===== config.mk =====
export PLATFORM = asap7
export DESIGN_NAME = int_mult
export DESIGN_NICKNAME = d
export VERILOG_FILES = /design/src/rtl/int_mult.sv
export SDC_FILE = /design/constraint.sdc
export NUM_CORES = 1
export LEC_CHECK = 0
export BUFFER_PORTS_ARGS = -buffer_cell BUFx3_ASAP7_75t_R
export CORE_MARGIN = 1
export CORE_UTILIZATION = 35
export CORNER = TC
export DETAILED_ROUTE_END_ITERATION = 8
export PLACE_DENSITY_LB_ADDON = 0.3
export SLEW_MARGIN = 30
export SYNTH_ARGS = -nofsm -noshare
export SYNTH_HDL_FRONTEND = slang
export SYNTH_SLANG_ARGS = --single-unit
export TNS_END_PERCENT = 50

===== constraint.sdc =====
# times in ps, capacitances in fF
create_clock -name vclk -period 1030
set_input_delay 154.5 -clock vclk [all_inputs]
set_output_delay 154.5 -clock vclk [all_outputs]
set_load 2 [all_outputs]

===== src/rtl/int_mult.sv =====
// int_mult: signed Baugh-Wooley multiplier with a carry-save tree, a ripple-carry final adder
// and an optional output register.
module int_mult #(
  parameter int W_IN_A  = 8,
  parameter int W_IN_B  = 5,
  parameter int OUT_REG = 0
) (
  input  logic                       clk,
  input  logic                       rst,
  input  logic [W_IN_A-1:0]          in_a,
  input  logic [W_IN_B-1:0]          in_b,
  output logic [W_IN_A+W_IN_B-1:0]   out_x
);
  localparam int W_OUT_X = W_IN_A + W_IN_B;
  localparam int N_ROWS  = W_IN_B + 1;
  function automatic int rows_at(input int l);
    int n;
    n = N_ROWS;
    for (int k = 0; k < l; k++) n = 2 * (n / 3) + n % 3;
    return n;
  endfunction
  function automatic int levels(input int n0);
    int n;
    int l;
    n = n0;
    l = 0;
    while (n > 2) begin
      n = 2 * (n / 3) + n % 3;
      l++;
    end
    return l;
  endfunction
  localparam int N_LVL = levels(N_ROWS);
  // Folds every -2^k term of the inverted MSB row/column, plus the sign weight, into one constant row
  localparam logic [W_OUT_X-1:0] K_CORR = (W_OUT_X'(1) << (W_IN_A - 1))
                                        + (W_OUT_X'(1) << (W_IN_B - 1))
                                        + (W_OUT_X'(1) << (W_OUT_X - 1));
  logic [W_OUT_X-1:0] w_lvl [N_LVL+1][N_ROWS];
  logic [W_OUT_X-1:0] w_sum;
  logic [W_OUT_X-1:0] w_c;
  for (genvar j = 0; j < W_IN_B; j++) begin : g_row
    logic [W_IN_A-1:0] w_pp;
    for (genvar i = 0; i < W_IN_A; i++) begin : g_bit
      assign w_pp[i] = (in_a[i] & in_b[j]) ^ ((i == W_IN_A - 1) != (j == W_IN_B - 1));
    end
    assign w_lvl[0][j] = {{W_IN_B{1'b0}}, w_pp} << j;
  end
  assign w_lvl[0][W_IN_B] = K_CORR;
  for (genvar l = 0; l < N_LVL; l++) begin : g_lvl
    localparam int NI = rows_at(l);
    localparam int NG = NI / 3;
    localparam int NO = 2 * NG + NI % 3;
    for (genvar g = 0; g < NG; g++) begin : g_csa
      logic [W_OUT_X-1:0] w_x, w_y, w_z;
      assign w_x = w_lvl[l][3*g];
      assign w_y = w_lvl[l][3*g+1];
      assign w_z = w_lvl[l][3*g+2];
      assign w_lvl[l+1][2*g]   = w_x ^ w_y ^ w_z;
      assign w_lvl[l+1][2*g+1] = ((w_x & w_y) | (w_x & w_z) | (w_y & w_z)) << 1;
    end
    for (genvar r = 0; r < NI % 3; r++) begin : g_pass
      assign w_lvl[l+1][2*NG+r] = w_lvl[l][3*NG+r];
    end
    for (genvar r = NO; r < N_ROWS; r++) begin : g_zero
      assign w_lvl[l+1][r] = '0;
    end
  end
  assign w_c[0] = 1'b0;
  for (genvar i = 0; i < W_OUT_X; i++) begin : g_rca
    assign w_sum[i] = w_lvl[N_LVL][0][i] ^ w_lvl[N_LVL][1][i] ^ w_c[i];
    if (i < W_OUT_X - 1) begin : g_cy
      assign w_c[i+1] = (w_lvl[N_LVL][0][i] & w_lvl[N_LVL][1][i])
                      | (w_c[i] & (w_lvl[N_LVL][0][i] ^ w_lvl[N_LVL][1][i]));
    end
  end
  if (OUT_REG != 0) begin : g_reg
    logic [W_OUT_X-1:0] r_x;
    always_ff @(posedge clk or posedge rst) begin
      if (rst) r_x <= '0;
      else     r_x <= w_sum;
    end
    assign out_x = r_x;
  end else begin : g_comb
    logic w_unused;
    assign w_unused = clk ^ rst;
    assign out_x    = w_sum;
  end
endmodule


# Word level (Yosys, flattened, before mapping)
# Index checks and enable logic that the tools add are counted.
# totals
word_cells	131
latchBits	0
register_bits	0
ramBits	0
n_memories	0
mem_bits_ro	0
output_inout_bits	13
in_bits	15
# op_classes
n_addsub	0
mux	0
eq_ne	0
reduce_logical	0
n_mul	0
div	0
shift	0
bitwise	131
magnitude_cmp	0
# op_table
cell	n
$and 1x1->1	61
$and 12x12->12	3
$or 12x12->12	3
$xor 13x13->13	2
$and 11x12->12	2
$or 12x8->12	2
$xor 1x1->1	23
$xor 11x13->13	1
$and 10x12->12	1
$or 11x12->12	1
$xor 11x12->12	1
$and 10x11->11	1
$not 1->1	11
$xor 10x11->11	1
$and 8x10->10	1
$and 9x10->10	1
$or 1x1->1	10
$or 10x10->10	1
$or 9x10->10	1
$xor 9x10->10	1
$and 8x9->9	1
$xor 8x9->9	1
$not 2->3	1

# Depth between registers and ports, before layout
# Gate-level depths: netlist (run 1).
# depth
ltp_word	33
ltp_mapped	20

# Least setup slack after synthesis (run 1)
# OpenSTA, ideal clock, no wires.
# synth_path
kind	input to output
startpoint	in in_b[2]
endpoint	out out_x[11]
setup_slack_ps	152.5
t_arrival_ps	723.0
required_time_ps	875.5
cell_stages	16
n_path_buf	1
path_cell_list	BUFx2 NAND2x1 FAx1 FAx1 FAx1 AND2x2 FAx1 INVx1 FAx1 INVx1 FAx1 INVx1 FAx1 INVx1 FAx1 FAx1
# synth_via
elab_chain_cells	26
word_cells_on_any_way	66
# synth_lines
element	line_no	source
from (decl)	11	input logic [W_IN_B-1:0] in_b,
$and 1x1->1	44	assign w_pp[i] = (in_a[i] & in_b[j]) ^ ((i == W_IN_A - 1) != (j == W_IN_B - 1));
$xor 9x10->10 / $and 8x10->10 (equally long branches)	58, 59	
$xor 10x11->11 / $or 9x10->10 (equally long branches)	58, 59	
$xor 11x13->13 / $or 10x10->10 (equally long branches)	58, 59	
$xor 13x13->13 / $xor 10x11->11 (equally long branches)	58	assign w_lvl[l+1][2*g] = w_x ^ w_y ^ w_z;
$xor 13x13->13 / $xor 11x13->13 (equally long branches)	58	
$xor 1x1->1 / $xor 13x13->13 (equally long branches)	73, 58	
$and 1x1->1 / $xor 13x13->13 (equally long branches)	73, 58	
[... 10 more ...]	-	
$or 1x1->1	73	| (w_c[i] & (w_lvl[N_LVL][0][i] ^ w_lvl[N_LVL][1][i]));
$and 1x1->1	73	
$or 1x1->1	73	
$and 1x1->1	73	
$or 1x1->1	73	
$and 1x1->1	73	
$or 1x1->1	73	
$xor 1x1->1 *	70	assign w_sum[i] = w_lvl[N_LVL][0][i] ^ w_lvl[N_LVL][1][i] ^ w_c[i];
to (decl)	12	output logic [W_IN_A+W_IN_B-1:0] out_x
# Every way passes the cells marked *; elsewhere a longest branch is shown, timed or not.

# Worst setup path in the final report (run 1)
# Ends and elaborated chain as after synthesis.

==> impl_metrics.env, run 1 <==
export IMPL_syn_inst=142
export IMPL_ios=28
export IMPL_drt_wirelength_per_cell_um=1.22
export IMPL_rsz0062_at_grt="false"
export IMPL_setup_slack_ps=122
export IMPL_antenna_left=0
export IMPL_cts_hold_buf=0
export IMPL_core_area_um2=43.0
export IMPL_post_cts_setup_buffers=0
export IMPL_area_growth_pct=18.0
export IMPL_grt_pass1_wl_um=471
export IMPL_die_h_um=8.69
export IMPL_cp_required_ps=876
export IMPL_fillCellCount=227
export IMPL_die_area_um2=75.4
export IMPL_grt_total_usage_pct=4.48
export IMPL_final_max_slew_viol_count=0
export IMPL_vias=1089
export IMPL_hold_ws_ps=364
export IMPL_finalHoldViolations=0
export IMPL_min_period_ps=908
export IMPL_start_util_pct=36.3
export IMPL_row_count=24
export IMPL_hold_class="primary input to output port"
export IMPL_dpl_cell_count=208
export IMPL_outcome="completed"
export IMPL_synth_fp_nets=179
export IMPL_ys_types=21
export IMPL_layout_commonest_cell="INVx1"
export IMPL_pre_cts_ws_ps=114
export IMPL_cts_resized=0
export IMPL_nets=199
export IMPL_overflow=0
export IMPL_crit_end="out_x[11]"
export IMPL_critPathLaunch="in_b[2]"
export IMPL_ys_warnings_count=1
export IMPL_grt_max_degree=15
export IMPL_antennaDiodeCount=0
export IMPL_tightest_slew_ps=114
export IMPL_min_from="in_a[0]"
export IMPL_min_period_over_period_pct=88.2
export IMPL_drive_gt1_share_pct=39.4
export IMPL_final_clkbuf_count=0
export IMPL_drt_iter0_drc=28
export IMPL_wirelength_um=254
export IMPL_first_pass_iters=2
export IMPL_netlist_area_um2=15.6
export IMPL_seq_area_um2=0
export IMPL_final_cells=208
export IMPL_timing_setup_tns_ps=0
export IMPL_start_kind="primary input"
export IMPL_setup_violations=0
export IMPL_yosysSeqAreaShare_pct=0
export IMPL_multi_input_area_um2=13.6
export IMPL_power_density_mw_per_mm2=3370
export IMPL_avgSynthCellArea_um2=0.110
export IMPL_relSlewSlack_pct=64.3
export IMPL_end_kind="output port"
export IMPL_nFlopsAndLatches=0
export IMPL_drc=0
export IMPL_fmax_ghz=1.10
export IMPL_drv_cap=0
export IMPL_io_buffers=26
export IMPL_die_w_um=8.69
export IMPL_avgViaCountPerCell=5.24
export IMPL_hpwl_um=232
export IMPL_vdd_ir_drop_worst_v=0.000527
export IMPL_place_congestion=0.477
export IMPL_power_leakage_nw=12.1
export IMPL_crit_type="primary input to output port"
export IMPL_cp_arrival_ps=754
export IMPL_crit_path_max_fanout=10
export IMPL_first_global_vias=1100
export IMPL_layout_common_cells="28 x INVx1, 26 x NAND2x1, 26 x BUFx3"
-- routing by layer --
metal	routed length, um	up-vias	global-route usage, %
M7	0	-	0
M6	0	0	0
M5	17	0	1.41
M4	17	15	0.864
M3	130	59	9.47
M2	89	609	9.84
M1	-	406	-
-- metrics by stage --
step	utilization (%)	total power [W]	instance area, um2
5_1_grt	42.9	0.0000660	18.5
4_1_cts	42.9	0.0000634	18.5
6_report	42.9	0.0000622	18.5
2_1_floorplan	-	0.0000445	15.6
3_3_place_gp	42.9	0.0000630	18.5
3_5_place_dp	42.9	0.0000633	18.5
-- critical path: stages --
cell     delay, ps
BUFx3           23
NAND2x1         17
FAx1            77
FAx1            83
FAx1            77
AND2x2          35
FAx1            20
INVx1           19
FAx1            25
INVx1           19
FAx1            23
INVx1           20
FAx1            25
INVx1           21
FAx1            34
FAx1            51
BUFx3           27
-- kinds of logic (layout without fill, tap and decap cells) --
family,after synthesis,after routing,synth area share (%)
AOI/OAI and AO/OA,14,14,9.69
adders and majority gates,23,23,29.5
xor gates and xnor gates,17,17,17.6
and+or+nand+nor,52,52,29.8
buffers and inverters,36,54,13.3
-- cell usage after synthesis (all sizes together) --
cell type,number,area [um2]
AO22,2,0.262
AOI22,1,0.146
AOI21,2,0.233
AND3,5,0.437
INV,28,1.22
AO21,6,0.525
AND2,19,1.78
OAI21,1,0.117
OR3,2,0.175
OA211,2,0.233
NAND2,26,2.27
MAJ,1,0.131
BUF,8,0.860
XOR2,1,0.160
XNOR2,16,2.60
FA,22,4.49
-- where the power goes --
| group | total (W) | internal [W] | switching, W |
|---|---|---|---|
| combinational | 0.0000622 | 0.0000310 | 0.0000312 |
| sequential | 0 | 0 | 0 |
| clock | 0 | 0 | 0 |
| total | 0.0000622 | 0.0000310 | 0.0000312 |
-- worst min path at each step --
stage                           end  cells after the start
after CTS                  out_x[0]                      3
after global placement    out_x[12]                      3
after detailed placement   out_x[0]                      3
after floorplan            out_x[0]                      1
final                      out_x[0]                      3
after global routing       out_x[0]                      3
-- area by class of cell --
cell class	instances	area share, %
inverters	28	6.64
multi-input cells	106	73.5
repair buffers	26	12.3
well taps	48	7.58
Power figures use the tool's default switching activity.
==> run 2, diff against run 1 <==
- MAX_ROUTING_LAYER: not set -> M5
==> run 2 against run 1 <==
  * Utilization is the same
  * Via count shrank 1.4%
  * Count of clock-buffer cells in the layout is the same
  * Critical endpoint unchanged
  * Largest power group unchanged
==> impl_metrics.env, run 2 (synthesized netlist as in run 1, its figures left out) <==
export IMPL_outcome="completed"
export IMPL_slowest_stage="FAx1"
export IMPL_fillCellCount=256
export IMPL_final_clkbuf_count=0
export IMPL_hpwl_um=236
export IMPL_wirelength_um=257
export IMPL_power_density_mw_per_mm2=3370
export IMPL_multi_input_area_um2=13.6
export IMPL_min_period_over_period_pct=88.0
export IMPL_cts_hold_buf=0
export IMPL_ios=28
export IMPL_first_pass_iters=2
export IMPL_drc=0
export IMPL_io_buffers=26
export IMPL_start_util_pct=36.3
export IMPL_min_period_ps=907
export IMPL_relSlewSlack_pct=65.0
export IMPL_setup_violations=0
export IMPL_avgViaCountPerCell=5.16
export IMPL_core_area_um2=43.0
export IMPL_cts_resized=0
export IMPL_cp_required_ps=876
export IMPL_die_w_um=8.69
export IMPL_end_kind="output port"
export IMPL_timing_setup_tns_ps=0
export IMPL_crit_family="adder cells"
export IMPL_crit_chain="BUFx3 -> NAND2x1 -> FAx1 -> FAx1 -> FAx1 -> AND2x2 -> FAx1 -> INVx1 -> FAx1 -> INVx1 -> FAx1 -> INVx1 -> FAx1 -> INVx1 -> FAx1 -> FAx1 -> BUFx3"
export IMPL_layout_common_cells="28 x INVx1, 26 x NAND2x1, 26 x BUFx3"
export IMPL_path_buf_inv=6
export IMPL_seq_area_um2=0
export IMPL_nFlopsAndLatches=0
export IMPL_final_cell_area_um2=18.5
export IMPL_critPathLaunch="in_b[2]"
export IMPL_crit_path_max_fanout=10
export IMPL_crit_cells=17
export IMPL_final_max_slew_viol_count=0
export IMPL_grt_max_degree=15
export IMPL_min_from="in_a[0]"
export IMPL_place_congestion=0.504
export IMPL_first_global_vias=1085
export IMPL_vias=1074
export IMPL_post_cts_setup_buffers=0
export IMPL_grt_pass1_wl_um=470
export IMPL_tightest_slew_ps=112
export IMPL_antenna_left=0
export IMPL_cp_arrival_ps=752
export IMPL_power_leakage_nw=12.1
export IMPL_finalHoldViolations=0
export IMPL_die_area_um2=75.4
export IMPL_hold_class="primary input to output port"
export IMPL_drt_iter0_drc=34
export IMPL_rsz0062_at_grt="false"
export IMPL_hold_depth=3
export IMPL_antennaDiodeCount=0
export IMPL_dpl_cell_area_um2=18.5
export IMPL_vdd_ir_drop_worst_v=0.000511
export IMPL_drt_wirelength_per_cell_um=1.24
export IMPL_die_h_um=8.69
export IMPL_drive_gt1_share_pct=39.4
export IMPL_row_count=24
export IMPL_layout_commonest_cell="INVx1"
export IMPL_path_common_cell="FAx1"
export IMPL_overflow=0
export IMPL_start_kind="primary input"
export IMPL_nets=199
export IMPL_drv_cap=0
export IMPL_crit_type="primary input to output port"
export IMPL_slowest_delay_ps=81
export IMPL_fmax_ghz=1.10
export IMPL_area_growth_pct=18.0
export IMPL_grt_total_usage_pct=5.83
==> run 2: path summary, 6_finish.rpt <==
path / endpoint / slack, ps
max: out_x[11] / 123
min: out_x[0] / 365
==> run 2: routing by layer <==
metal | GRT usage (%) | vias to the layer above | wire (um)
M7 | - | - | 0
M6 | - | 0 | 0
M5 | 1.36 | 0 | 16
M4 | 0.486 | 19 | 16
M3 | 9.47 | 58 | 135
M2 | 10.3 | 592 | 89
M1 | - | 405 | -
==> run 2: area by class of cell <==
type / count / area share, %
Inverter: 28 / 6.64
Tap cell: 48 / 7.58
Multi-Input combinational cell: 106 / 73.5
Timing Repair Buffer: 26 / 12.3
==> run 2: where the power goes <==
part | internal [W] | switching [W] | total (W)
Sequential | 0 | 0 | 0
Combinational | 0.0000310 | 0.0000313 | 0.0000623
Clock | 0 | 0 | 0
==> run 2: metrics by stage <==
step           setup WS, ps  instances  hold WS (ps)  total power (W)  utilization (%)
2_1_floorplan           153        142           328        0.0000445                -
3_3_place_gp            115        208           365        0.0000630             42.9
3_5_place_dp            112        208           365        0.0000633             42.9
4_1_cts                 111        208           365        0.0000634             42.9
5_1_grt                83.5        208           367        0.0000659             42.9
6_report                123        208           365        0.0000623             42.9
==> run 2: worst min-delay path: stages <==
cell and delay (ps):
BUFx3 16, AND2x2 21, BUFx3 18
==> run 3, diff against run 2 <==
==> constraint.sdc (replaced) <==
# times in ps, capacitances in fF
create_clock -name vclk -period 1030
set_input_delay 0 -clock vclk [all_inputs]
set_output_delay 0 -clock vclk [all_outputs]
set_load 2 [all_outputs]
==> run 3 against run 2 <==
  * Flip-flop and latch count is the same
  * Count of clock-buffer cells in the layout is the same
  * Cell count is the same
  * Maximum frequency grew 51%
  * Sequential share of layout area is the same
  * Critical path depth is the same
  * Die area is the same
  * Setup slack gained 310 ps
  * First-iteration DRC count shrank 65%
  * Via count grew 0.56%
  * Utilization is the same
  * Largest cell class unchanged
  * Highest routed layer unchanged
==> impl_metrics.env, run 3 (synthesized netlist as in run 1, its figures left out) <==
export IMPL_final_clkbuf_count=0
export IMPL_first_pass_iters=2
export IMPL_min_period_over_period_pct=58.3
export IMPL_drt_m2_wl_um=84
export IMPL_crit_path_max_fanout=10
export IMPL_area_growth_pct=18.0
export IMPL_seq_area_um2=0
export IMPL_vias=1080
export IMPL_tightest_slew_ps=115
export IMPL_core_area_um2=43.0
export IMPL_drt_iter0_drc=12
export IMPL_layout_common_cells="28 x INVx1, 26 x NAND2x1, 26 x BUFx3"
export IMPL_die_w_um=8.69
export IMPL_die_h_um=8.69
export IMPL_nFlopsAndLatches=0
export IMPL_power_density_mw_per_mm2=3370
export IMPL_first_global_vias=1127
export IMPL_grt_total_usage_pct=5.88
export IMPL_grt_max_degree=15
export IMPL_multi_input_area_um2=13.6
export IMPL_hold_class="primary input to output port"
export IMPL_outcome="completed"
export IMPL_start_kind="primary input"
export IMPL_drive_gt1_share_pct=39.4
export IMPL_drv_cap=0
export IMPL_cp_arrival_ps=600
export IMPL_setup_violations=0
export IMPL_ios=28
export IMPL_overflow=0
export IMPL_wirelength_um=252
export IMPL_avgViaCountPerCell=5.19
export IMPL_power_leakage_nw=12.1
export IMPL_nets=199
export IMPL_die_area_um2=75.4
export IMPL_final_max_slew_viol_count=0
export IMPL_row_count=24
export IMPL_antennaDiodeCount=0
export IMPL_timing_setup_tns_ps=0
export IMPL_hpwl_um=231
export IMPL_drt_wirelength_per_cell_um=1.21
export IMPL_final_core_util_pct=42.9
export IMPL_layout_commonest_cell="INVx1"
export IMPL_wl_m3_um=135
export IMPL_min_period_ps=600
export IMPL_fmax_ghz=1.67
export IMPL_cp_required_ps=1030
export IMPL_final_cells=208
export IMPL_cts_hold_buf=0
export IMPL_io_buffers=26
export IMPL_end_kind="output port"
export IMPL_crit_type="primary input to output port"
export IMPL_dpl_cell_count=208
export IMPL_start_util_pct=36.3
export IMPL_cts_resized=0
export IMPL_fillCellCount=245
export IMPL_place_congestion=0.504
export IMPL_wl_m4_um=19
export IMPL_finalHoldViolations=0
export IMPL_post_cts_setup_buffers=0
export IMPL_drc=0
export IMPL_antenna_left=0
export IMPL_relSlewSlack_pct=64.0
export IMPL_rsz0062_at_grt="false"
export IMPL_vdd_ir_drop_worst_v=0.000505
export IMPL_grt_pass1_wl_um=480
run 3: cell counts in the layout (fill, tap and decap cells not counted):
No cell type changed its count.
run 3: final timing paths:
kind	slack (ps)	depth (start not counted)	to	startpoint
max	430	17	out_x[11]	in_b[2]
min	56	3	out_x[0]	in_a[0]
run 3: cell type report:
class	count	share of cell area [%]
Inverter	28	6.64
Multi-Input combinational cell	106	73.5
Tap cell	48	7.58
Timing Repair Buffer	26	12.3
run 3: routing by layer:
layer	vias up	part of all wire (%)	global-route usage, %
M7	-	0	-
M6	0	0	-
M5	0	4.8	0.962
M4	15	7.5	0.540
M3	66	54	10.1
M2	594	33	10.1
M1	405	-	-
run 3: power by group:
group	switching, W	total [W]	internal [W]
logic	0.0000312	0.0000622	0.0000310
registers	0	0	0
clock network	0	0	0
total	0.0000312	0.0000622	0.0000310
run 3: critical path, cell delays in order:
cell	delay, ps
BUFx3	23
NAND2x1	17
FAx1	77
FAx1	82
FAx1	77
AND2x2	35
FAx1	20
INVx1	19
FAx1	26
INVx1	19
FAx1	23
INVx1	20
FAx1	24
INVx1	21
FAx1	34
FAx1	52
BUFx3	27
run 3: metrics by stage:
| stage | area, um2 | hold WS, ps | worst slack, ps | power [W] |
|---|---|---|---|---|
| 6_report | 18.5 | 55.5 | 430 | 0.0000622 |
| 2_1_floorplan | 15.6 | 19.2 | 462 | 0.0000445 |
| 5_1_grt | 18.5 | 57.9 | 398 | 0.0000659 |
| 3_3_place_gp | 18.5 | 56.2 | 424 | 0.0000630 |
| 4_1_cts | 18.5 | 55.7 | 421 | 0.0000633 |
| 3_5_place_dp | 18.5 | 55.6 | 422 | 0.0000633 |
